==> src/rtl/imem_boot_loader.sv <==
// Byte-stream boot loader: assembles 16-bit words from a valid/ready byte stream,
// writes them into instruction memory and releases the core once the XOR checksum matches.
module imem_boot_loader #(
    parameter int DEPTH = 32,
    parameter int AW    = 5
) (
    input  logic          clk,
    input  logic          reset,
    input  logic [7:0]    rx_data,
    input  logic          rx_valid,
    output logic          rx_ready,
    input  logic          start,
    output logic          imem_we,
    output logic [AW-1:0] imem_addr,
    output logic [15:0]   imem_wdata,
    output logic          core_run,
    output logic          busy,
    output logic          done,
    output logic          error,
    output logic [AW:0]   words_loaded
);

    typedef enum logic [2:0] {
        S_IDLE,
        S_HDR,
        S_HI,
        S_LO,
        S_WR,
        S_CHK,
        S_DONE,
        S_ERROR
    } state_e;

    localparam logic [7:0]    DEPTH_B = 8'(DEPTH);
    localparam logic [AW:0]   ONE_W   = (AW+1)'(1);
    localparam logic [AW-1:0] ONE_A   = AW'(1);

    state_e        state_q, state_d;
    logic [AW:0]   n_q, n_d;
    logic [7:0]    csum_q, csum_d;
    logic [7:0]    hi_q, hi_d;
    logic [AW-1:0] addr_q, addr_d;
    logic [15:0]   wdata_q, wdata_d;
    logic [AW:0]   words_q, words_d;
    logic [AW:0]   words_inc;
    logic          xfer;

    assign rx_ready  = (state_q == S_HDR) || (state_q == S_HI) ||
                       (state_q == S_LO)  || (state_q == S_CHK);
    assign xfer      = rx_valid && rx_ready;
    assign words_inc = words_q + ONE_W;

    assign imem_addr    = addr_q;
    assign imem_wdata   = wdata_q;
    assign words_loaded = words_q;

    // NOTE: every signal driven here gets a default first, so no path can infer a latch.
    always_comb begin
        state_d  = state_q;
        n_d      = n_q;
        csum_d   = csum_q;
        hi_d     = hi_q;
        addr_d   = addr_q;
        wdata_d  = wdata_q;
        words_d  = words_q;
        imem_we  = 1'b0;
        busy     = 1'b0;
        done     = 1'b0;
        error    = 1'b0;
        core_run = 1'b0;

        case (state_q)
            S_IDLE: state_d = S_HDR;
            S_HDR: begin
                busy = 1'b1;
                if (xfer) begin
                    if (rx_data == 8'd0 || rx_data > DEPTH_B) begin
                        state_d = S_ERROR;
                    end else begin
                        n_d     = rx_data[AW:0];
                        csum_d  = 8'd0;
                        addr_d  = '0;
                        words_d = '0;
                        state_d = S_HI;
                    end
                end
            end
            S_HI: begin
                busy = 1'b1;
                if (xfer) begin
                    hi_d    = rx_data;
                    csum_d  = csum_q ^ rx_data;
                    state_d = S_LO;
                end
            end
            S_LO: begin
                busy = 1'b1;
                if (xfer) begin
                    csum_d  = csum_q ^ rx_data;
                    wdata_d = {hi_q, rx_data};
                    state_d = S_WR;
                end
            end
            S_WR: begin
                // The write cycle never consumes a byte: rx_ready is low here.
                busy    = 1'b1;
                imem_we = 1'b1;
                words_d = words_inc;
                if (words_inc == n_q) begin
                    state_d = S_CHK;
                end else begin
                    addr_d  = addr_q + ONE_A;
                    state_d = S_HI;
                end
            end
            S_CHK: begin
                busy = 1'b1;
                if (xfer) begin
                    state_d = (rx_data == csum_q) ? S_DONE : S_ERROR;
                end
            end
            S_DONE, S_ERROR: begin
                done     = (state_q == S_DONE);
                core_run = (state_q == S_DONE);
                error    = (state_q == S_ERROR);
                if (start) begin
                    words_d = '0;
                    addr_d  = '0;
                    state_d = S_HDR;
                end
            end
            default: state_d = S_IDLE;
        endcase
    end

    // NOTE: state registers use non-blocking assignments so every flop samples pre-edge values.
    always_ff @(posedge clk or negedge reset) begin
        if (!reset) begin
            state_q <= S_IDLE;
            n_q     <= '0;
            csum_q  <= '0;
            hi_q    <= '0;
            addr_q  <= '0;
            wdata_q <= '0;
            words_q <= '0;
        end else begin
            state_q <= state_d;
            n_q     <= n_d;
            csum_q  <= csum_d;
            hi_q    <= hi_d;
            addr_q  <= addr_d;
            wdata_q <= wdata_d;
            words_q <= words_d;
        end
    end

endmodule

==> config.mk <==
export PLATFORM = asap7
export DESIGN_NAME = imem_boot_loader
export DESIGN_NICKNAME = d
export VERILOG_FILES = /design/src/rtl/imem_boot_loader.sv
export SDC_FILE = /design/constraint.sdc
export NUM_CORES = 1
export LEC_CHECK = 0
export BUFFER_PORTS_ARGS = -buffer_cell BUFx4_ASAP7_75t_R
export CAP_MARGIN = 10
export CORE_MARGIN = 1
export CORE_UTILIZATION = 50
export CORNER = WC
export DETAILED_ROUTE_END_ITERATION = 10
export PLACE_DENSITY = 0.72
export SLEW_MARGIN = 0
export SYNTH_ARGS = -nofsm -noshare
export SYNTH_HDL_FRONTEND = slang
export SYNTH_SLANG_ARGS = --single-unit
==> constraint.sdc <==
# times in ps, capacitances in fF
create_clock -name clk -period 1360 [get_ports clk]
set_clock_uncertainty 15 [all_clocks]
set_input_delay 272 -clock clk [delete_from_list [all_inputs] [get_ports clk]]
set_output_delay 272 -clock clk [all_outputs]
set_load 0.5 [all_outputs]
### After elaboration in Yosys (flattened, before gate mapping)

Cells that the tools add are included.

| word-level totals | value |
|---|---|
| input port bits | 12 |
| RAM bits | 0 |
| logic and storage cells | 74 |
| register bits after elaboration | 52 |
| latch bits | 0 |
| bits in read-only memories | 0 |
| memories kept | 0 |

| cells by class | value |
|---|---|
| multipliers | 0 |
| order comparisons | 1 |
| shift operators | 0 |
| divide/modulo/power cells | 0 |
| $add $sub $neg | 2 |
| reductions and logical operators | 19 |
| mux-type cells | 26 |
| bitwise gates (word level) | 2 |
| equality and inequality tests | 17 |

Operators by type and width:

| cell | count |
|---|---|
| two-way mux 8 bit | 3 |
| two-way mux 3 bit | 7 |
| case mux 3 bit (7 select lines) | 1 |
| two-way mux 5 bit | 4 |
| two-way mux 6 bit | 3 |
| case mux 6 bit (3 select lines) | 1 |
| case mux 8 bit (2 select lines) | 1 |
| case mux 5 bit (3 select lines) | 1 |
| inequality test 2 bit (second input constant) | 7 |
| == test 3 bit (second input constant) | 4 |
| AND reduction 5 bit | 2 |
| == test 8 bit | 1 |
| greater-than comparator 8 x 6 -> 1 bit (second input constant) | 1 |
| logical NOT 8 bit | 1 |
| AND reduction 4 bit | 2 |
| XOR 8 bit | 1 |
| adder 6 x 1 -> 6 bit (second input constant) | 1 |
| == test 3 x 2 -> 1 bit (second input constant) | 2 |
| == test 6 bit | 1 |
| adder 5 x 1 -> 5 bit (second input constant) | 1 |
| two-way mux 1 bit | 5 |
| OR reduction 5 bit | 1 |
| logical OR 1 bit | 4 |
| AND reduction 2 bit | 2 |
| other kinds (9) | 10 |

### Logic depth before layout (Yosys ltp)

Gate-level depths: netlist (run 1).

| depth | value |
|---|---|
| word-level depth | 7 |
| depth in mapped cells | 8 |
| depth with buffers taken out | 6 |

### Worst setup path before layout (run 1)

No wires, ideal clock.

| timing path | value |
|---|---|
| kind | input to register |
| start point | input rx_data[0] |
| end point | register words_q[5], in the netlist words_loaded[5] |
| buffers on the path | 2 |
| stages on the path | 7 |
| path slack | 706.6 ps |
| required time | 1,334.1 ps |
| setup time | 10.9 ps |
| data arrival time | 627.5 ps |
| cell sequence | OR5x1 -> XNOR2x1 -> OR4x1 -> AO32x1 -> BUFx6f -> AO32x1 -> BUFx3 |

| on the way | value |
|---|---|
| word-level cells in the longest chain between the ends | 4 |

Ends and longest elaborated chain:

| what | line | RTL |
|---|---|---|
| from (decl) | 9 | `input logic [7:0] rx_data,` |
| greater-than comparator 8 x 6 -> 1 bit / logical NOT 8 bit (equally long branches) | 77 | `if (rx_data == 8'd0 \|\| rx_data > DEPTH_B) begin` |
| logical OR 1 bit (*) | 77 |  |
| inequality test 2 bit (no line) (*) | n/a |  |
| AND reduction 4 bit (no line) (*) | n/a |  |
| to (signal assigned) | 153 | `words_q <= words_d;` |
| to (decl) | 44 | `logic [AW:0] words_q, words_d;` |

Every way passes the cells marked *; elsewhere a longest branch is shown, timed or not.
A chain may end at the register's enable or synchronous reset.

### Worst setup path in the final report (run 1)

| timing path | value |
|---|---|
| start point | register state_q[0] |
| end point | output busy |

| on the way | value |
|---|---|
| word-level cells in the longest chain between the ends | 3 |

Ends and longest elaborated chain:

| what | line | RTL |
|---|---|---|
| from (decl) | 38 | `state_e state_q, state_d;` |
| from (signal assigned) | 147 | `state_q <= state_d;` |
| == test 3 x 1 -> 1 bit (tied with other cells) | 72 | `case (state_q)` |
| OR reduction 5 bit (no line) (*) | n/a |  |
| two-way mux 1 bit (*) | 72 |  |
| to (decl) | 17 | `output logic busy,` |

Marked as above.

==> results of run 1 <==
placed cells by master (no fill, tap or decap), types with 2 or more instances in the layout:
cell type / instances
NAND2x1: 28
AND4x1: 2
AND2x2: 14
BUFx2: 7
NOR2x1: 18
AO221x1: 2
INVx1: 38
XNOR2x2: 17
OR4x1: 5
AND3x1: 5
BUFx4: 44
OR5x1: 2
OA211x2: 3
OAI22x1: 8
OAI21x1: 3
AO32x1: 5
OA21x2: 28
TIEHIx1: 52
OR3x1: 8
DFFASRHQNx1: 52
OR2x2: 4
AO21x1: 29
per-layer routing:
layer / part of all wire, % / track usage (%) / vias up
M6: 0 / 0 / 0
M7: 0 / 0 / -
M2: 38 / 17.8 / 1615
M3: 50 / 15.2 / 163
M5: 3.3 / 2.11 / 0
M1: - / - / 1094
M4: 9.3 / 2.03 / 34
worst max-delay path, stage by stage, from the launching register on:
cell	delay, ps
DFFASRHQNx1	153
NAND2x1	31
OR2x2	61
INVx1	85
OR2x2	62
BUFx4	33
stage by stage:
stage | area, um2 | util (%) | setup WS (ps)
5_1_grt | 50.4 | 61.6 | 532
4_1_cts | 50.4 | 61.6 | 557
2_1_floorplan | 44.9 | - | 707
6_report | 50.4 | 61.6 | 560
3_5_place_dp | 49.8 | 60.9 | 572
3_3_place_gp | 49.8 | 60.9 | 575
synth_stat cells:
| library cell | instances |
|---|---|
| OR5x1 | 2 |
| AOI22x1 | 1 |
| INVx1 | 38 |
| BUFx2 | 16 |
| BUFx6f | 1 |
| OAI21x1 | 3 |
| AO21x1 | 29 |
| OA211x2 | 3 |
| TIEHIx1 | 1 |
| AO32x1 | 5 |
| OR3x1 | 8 |
| XOR2x2 | 1 |
| AO221x1 | 2 |
| AND3x1 | 5 |
| AOI21x1 | 1 |
| OAI22x1 | 8 |
| NAND2x1 | 28 |
| BUFx3 | 3 |
| AND2x2 | 14 |
| NOR3x1 | 1 |
| XNOR2x1 | 1 |
| OR2x2 | 4 |
| AND5x1 | 1 |
| DFFASRHQNx1 | 52 |
| XNOR2x2 | 17 |
| NOR2x1 | 18 |
| AND4x1 | 2 |
| OA31x2 | 1 |
| OA21x2 | 28 |
| OR4x1 | 5 |
report_power, final:
group	switching [mW]	internal (mW)	total, mW
clock network	0.0115	0.00429	0.0158
logic	0.0352	0.0537	0.0892
registers	0.0149	0.0553	0.0703
total	0.0616	0.113	0.175
sequential cells by signal, indices dropped and copies added (netlist names):
| register | flops |
|---|---|
| words_loaded | 6 |
| imem_wdata | 16 |
| n_q | 6 |
| state_q | 3 |
| csum_q | 8 |
| hi_q | 8 |
| imem_addr | 5 |
worst paths after layout:
check | endpoint | slack [ps] | depth (start not counted)
worst min register to register | csum_q[5] | 78 | 1
worst max register to register | imem_addr[0] | 770 | 6
min in group asynchronous | csum_q[2] | 194 | 1
worst max-delay path | busy | 560 | 5
worst min-delay path | csum_q[5] | 78 | 1
max in group asynchronous | n_q[2] | 1079 | 1
layout make-up:
type	count	area, um2	area share (%)
Multi-Input combinational cell	188	19.6	39.0
Tap cell	66	1.92	3.82
Clock buffer	6	0.437	0.868
Inverter	38	1.66	3.30
Clock inverter	2	0.190	0.376
Sequential cell	52	19.7	39.1
Tie cell	52	2.27	4.51
Timing Repair Buffer	45	4.56	9.05
kinds of logic (layout without fill, tap and decap cells):
kind of cell | after synthesis | after routing | synth area share [%]
compound gates | 81 | 81 | 20.2
other cells | 1 | 52 | 0.103
buf+inv | 58 | 91 | 7.59
simple gates | 88 | 88 | 18.7
xor+xnor | 19 | 19 | 7.18
flops | 52 | 52 | 46.2
==> metrics.cfg, run 1 <==
[drt]
drc = 0
ant_nets = 0
dr_wl_m3_um = 377
routed_wl_um = 761
dr.pass1.iters = 3
wl_m2_um = 286
drtIter0Drc = 91
route.m4.wl_um = 71
routed_via_density = 6.47
via_count = 2906
wire_per_inst_um = 1.69

[timing]
rsz0062_at_grt = no
setup_viol = 0
min_period_ps = 800
hold_viol = 0
tns_ps = 0
worstMarginPinSlew_ps = 221
holdWs_ps = 78.2
final_max_slew_viol_count = 0
period_share_pct = 58.8
fmax_mhz = 1250
slew_headroom_pct = 30.8

[worst_setup_path]
r2r-start = state_q[1]
crit_start = state_q[0]
critPathKind = reg2out
cp.required_ps = 1073
end_kind = output pin
cp_data_arrival_time_ps = 513
crit_fanout = 15
startpoint_type = flip-flop

[synthesis]
syn_area_um2 = 42.6
synth-seq-area-share_pct = 46.2
synth.avg_cell_area_um2 = 0.143
synth_cells = 299
synthDistinctLibCells = 30
synth_warnings = 1
synth_top_area_share_pct = 46.2
synth-seq-cells = 52
yosys-top-cells-area = DFFASRHQNx1 (46%), OA21x2 (6.7%), XNOR2x2 (6.4%)
synth_area_leader_cell = DFFASRHQNx1

[cells_and_area]
fin_cells = 449
fin_nets = 394
areaGrowthSynthToFinish_pct = 18.2
drive_gt1_share_pct = 31.6
n_antenna_cell = 0
fill_cells = 468

[clock_network]
clock_tree.buffer_depth = 2
clk_pin_slew_ps = 77
clock-sinks = 52
cts.hold.buffers_added = 0
postCtsSetupBuffers = 0
numCtsBuffers = 5
cts_root_buf = BUFx2
cts_tree = built
h-tree-depth = 2
post_cts_resized = 0
clk_latency_ps = 89

[hold_path]
hold_start = csum_q[5]
hold_path_class = reg2reg

[grt]
globalRouteOverflowTotal = 0
grt_max_degree = 53
grt_pass1_vias = 2665
grt_first_pass_wirelength_um = 1240
grtUsageTotal_pct = 7.56

[place]
io_buffers = 44
place_inst = 441
hpwlAfterDp_um = 554
place_congestion = 0.528

[power_and_ir_drop]
worst_ir_drop_vdd_v = 0.000911
power_leakage_nw = 498
p_total_mw = 0.175
p_per_area_nw_per_um2 = 3480

[floorplan]
die_area_um2 = 126
fp.dieW_um = 11.2
ios = 45
core_um2 = 81.8
core.rowCount = 33
initial_core_util_pct = 52.1
die_h_um = 11.2

[job]
maxCapViolCount = 0

[run_status]
outcome = finished clean

(Power assumes the default switching activity.)
==> run 2: changes to the inputs <==
ABC_AREA = 1   (was not set)
PLACE_DENSITY = 0.75   (was 0.72)
clock period = 670 ps   (was 1360 ps; I/O delays follow)
==> metrics.cfg, run 2 <==
[worst_setup_path]
startpoint_type = flip-flop
critPathKind = reg2out
cp.required_ps = 521
cp_data_arrival_time_ps = 457
crit_fanout = 15
end_kind = output pin

[floorplan]
die_h_um = 11.4
fp.dieW_um = 11.4
initial_core_util_pct = 51.3
die_area_um2 = 130
core_um2 = 85.8
core.rowCount = 34
ios = 45

[drt]
via_count = 2899
drtIter0Drc = 48
dr.pass1.iters = 3
routed_via_density = 6.08
routed_wl_um = 746
drc = 0
ant_nets = 0
wire_per_inst_um = 1.56

[clock_network]
clock-sinks = 52
clk_pin_slew_ps = 80
cts_root_buf = BUFx2
clk_latency_ps = 89
h-tree-depth = 2
postCtsSetupBuffers = 0
cts_tree = built
numCtsBuffers = 5
clock_tree.buffer_depth = 2
cts.hold.buffers_added = 0
post_cts_resized = 0

[timing]
worstMarginPinSlew_ps = 224
final_max_slew_viol_count = 0
rsz0062_at_grt = no
period_share_pct = 90.5
min_period_ps = 606
setup_viol = 0
tns_ps = 0
slew_headroom_pct = 30.1
fmax_mhz = 1650
hold_viol = 0

[cells_and_area]
fin_cells = 477
fin_util_pct = 60.9
areaGrowthSynthToFinish_pct = 18.6
n_antenna_cell = 0
largest_reg_flops = 16
drive_gt1_share_pct = 24.4
final_cell_mix = DFFASRHQNx1 (52), TIEHIx1 (52), INVx1 (47)
fin_nets = 420

[synthesis]
synth_cells = 317
synth.avg_cell_area_um2 = 0.139
synth-seq-area-share_pct = 44.8
synth_area_leader_cell = DFFASRHQNx1
synth_ff_type = DFFASRHQNx1
synthArstFlopShare_pct = 100
yosys-top-cells-area = DFFASRHQNx1 (45%), NAND2x1 (7.4%), NOR2x1 (6.2%)
synth-seq-cells = 52
syn_area_um2 = 44.0
synth_warnings = 1
synth_common_cells = DFFASRHQNx1 (52), INVx1 (47), NAND2x1 (37), NOR2x1 (31), AO21x1 (27)
synth_top_area_share_pct = 44.8
synth.most_common_cell = DFFASRHQNx1
synthDistinctLibCells = 31

[place]
place_inst = 469
place_congestion = 0.524
io_buffers = 44
hpwlAfterDp_um = 555

[power_and_ir_drop]
worst_ir_drop_vdd_v = 0.00211
power_leakage_nw = 509
p_per_area_nw_per_um2 = 6530
p_total_mw = 0.341

[job]
maxCapViolCount = 0

[grt]
grtUsageTotal_pct = 7.43
globalRouteOverflowTotal = 0
grt_pass1_vias = 2681
grt_first_pass_wirelength_um = 1240
grt_max_degree = 53

[run_status]
outcome = finished clean

[hold_path]
hold_path_class = in2async

## run 2: layer usage
metal / GRT usage, % / wire (um) / up-vias
M5: 1.92 / 29 / 0
M7: 0 / 0 / -
M6: 0 / 0 / 0
M4: 2.17 / 61 / 36
M1: - / - / 1125
M3: 14.7 / 366 / 149
M2: 17.6 / 289 / 1589
## run 2: worst max-delay path: stages, from the launching register on
cell         delay [ps]
DFFASRHQNx1         147
AND3x1              124
OR2x2                66
BUFx4                34
## run 2: cell type report
cell class | count | area, um2
multi-input cells | 198 | 20.5
flip-flops and latches | 52 | 19.7
fillers | 474 | 33.6
tie cells | 52 | 2.27
clock inverters | 3 | 0.277
repair buffers | 49 | 4.86
inverters | 50 | 2.23
well taps | 68 | 1.98
clock buffers | 5 | 0.365
## run 2: worst paths after layout
kind                                       from       endpoint  slack [ps]  depth (start not counted)
worst max-delay path                 state_q[1]           busy          64                          3
worst min-delay path                      reset  imem_wdata[0]          53                          1
worst max register to register  words_loaded[0]     state_q[2]         133                         10
worst min register to register        csum_q[0]      csum_q[0]          68                          1
max in group asynchronous                 reset   imem_addr[2]         526                          1
min in group clk                     rx_data[0]         n_q[0]          62                          2
## run 2: cell families after synthesis
group,Yosys count,synth area share (%)
and+or+nand+nor,115,25.5
AOI/OAI and AO/OA,73,17.4
xor gates and xnor gates,10,3.64
other,1,0.0994
DFF,52,44.8
buffers and inverters,66,8.55
## run 2: report_power, final
group / internal [mW] / switching [mW] / leakage, nW
Combinational: 0.0918 / 0.0819 / 378
Sequential: 0.110 / 0.0241 / 122
Clock: 0.00833 / 0.0244 / 9.31
## run 2: metrics by stage
stage                     hold slack (ps)  worst slack [ps]  instance area, um2
after floorplan                      69.1               187                46.2
after global placement               70.9               153                51.6
after detailed placement             72.2               144                51.6
after CTS                            56.8              58.8                52.2
after global routing                 52.3              39.9                52.2
final                                52.8              63.6                52.2
==> run 3: changes to the inputs <==
REMOVE_ABC_BUFFERS = 1   (was not set)
==> metrics.cfg, run 3 (synthesis gave the netlist of run 2 again) <==
[clock_network]
clock_tree.buffer_depth = 2
cts_root_buf = BUFx2
cts_tree = built
clock-sinks = 52
clk_latency_ps = 88
h-tree-depth = 2
postCtsSetupBuffers = 0
clk_pin_slew_ps = 67
cts.hold.buffers_added = 0
numCtsBuffers = 5
post_cts_resized = 0

[worst_setup_path]
critPathKind = reg2out
startpoint_type = flip-flop
crit_fanout = 9
cp.required_ps = 521
end_kind = output pin
cp_data_arrival_time_ps = 443

[hold_path]
hold_path_class = in2async

[grt]
grtUsageTotal_pct = 7.22
grt_max_degree = 53
m3_usage_pct = 14.0
m2_usage_pct = 17.1
grt_util_m4_pct = 2.11
busiest_layer = M2
grt_pass1_vias = 2751
globalRouteOverflowTotal = 0
grt_first_pass_wirelength_um = 1220

[place]
hpwlAfterDp_um = 535
place_inst = 470
io_buffers = 44
placed_area_um2 = 51.6
place_worst_setup_slack_ps = 145
place_congestion = 0.548

[timing]
setup_viol = 0
period_share_pct = 88.4
fmax_mhz = 1690
min_period_ps = 592
worstMarginPinSlew_ps = 231
hold_viol = 0
worst_slack_ps = 77.6
final_max_slew_viol_count = 0
rsz0062_at_grt = no
slew_headroom_pct = 27.9
tns_ps = 0

[floorplan]
die_h_um = 11.4
ios = 45
initial_core_util_pct = 51.3
fp.dieW_um = 11.4
core_um2 = 85.8
core.rowCount = 34
die_area_um2 = 130

[power_and_ir_drop]
p_per_area_nw_per_um2 = 6490
p_total_mw = 0.339
power_leakage_nw = 510
worst_ir_drop_vdd_v = 0.00213

[cells_and_area]
drive_gt1_share_pct = 24.6
n_antenna_cell = 0
largest_reg_flops = 16
fill_cells = 478
postLayoutCellArea_um2 = 52.3
fin_nets = 421
areaGrowthSynthToFinish_pct = 18.7
fin_cells = 478
final_cell_mix = DFFASRHQNx1 (52), TIEHIx1 (52), INVx1 (47)

[drt]
drtIter0Drc = 22
ant_nets = 0
routed_via_density = 6.00
via_count = 2870
route.m4.wl_um = 56
wire_per_inst_um = 1.50
routed_wl_um = 717
dr.pass1.iters = 3
dr_wl_m3_um = 348
wl_m2_um = 280
drc = 0

[run_status]
outcome = finished clean

[job]
maxCapViolCount = 0

## run 3: critical path, stage by stage, from the launching register on
cell         delay [ps]
DFFASRHQNx1         148
INVx1                53
NOR2x1               34
AO21x1               47
OR2x2                38
BUFx4                39
## run 3: cell type report
class / count / area (um2) / share of cell area [%]
well taps: 68 / 1.98 / 3.79
repair buffers: 50 / 4.93 / 9.43
inverters: 50 / 2.23 / 4.27
flip-flops and latches: 52 / 19.7 / 37.7
tie cells: 52 / 2.27 / 4.35
clock inverters: 2 / 0.190 / 0.363
multi-input cells: 198 / 20.5 / 39.2
clock buffers: 6 / 0.437 / 0.837
## run 3: routing by layer
metal	vias up	share of wire (%)
M5	0	4.3
M4	29	7.8
M6	0	0
M7	-	0
M1	1127	-
M3	115	49
M2	1599	39
## run 3: stage by stage
step | util [%] | hold WS, ps
4_1_cts | 60.9 | 59.8
2_1_floorplan | - | 69.1
5_1_grt | 60.9 | 57.2
3_5_place_dp | 60.2 | 71.9
6_report | 60.9 | 49.7
3_3_place_gp | 60.2 | 70.8
## run 3: where the power goes
group | total, mW | internal (mW) | switching (mW)
sequential | 0.134 | 0.110 | 0.0237
clock | 0.0317 | 0.00870 | 0.0230
combinational | 0.174 | 0.0921 | 0.0815
## run 3: worst paths after layout
path / start / end / slack (ps) / cells past startpoint
min in group clk: rx_data[1] / n_q[1] / 66 / 2
worst max register to register: words_loaded[0] / state_q[2] / 131 / 10
max in group asynchronous: reset / n_q[5] / 522 / 1
worst min register to register: csum_q[6] / csum_q[6] / 69 / 1
worst min-delay path: reset / imem_addr[2] / 50 / 1
worst max-delay path: state_q[1] / busy / 78 / 5
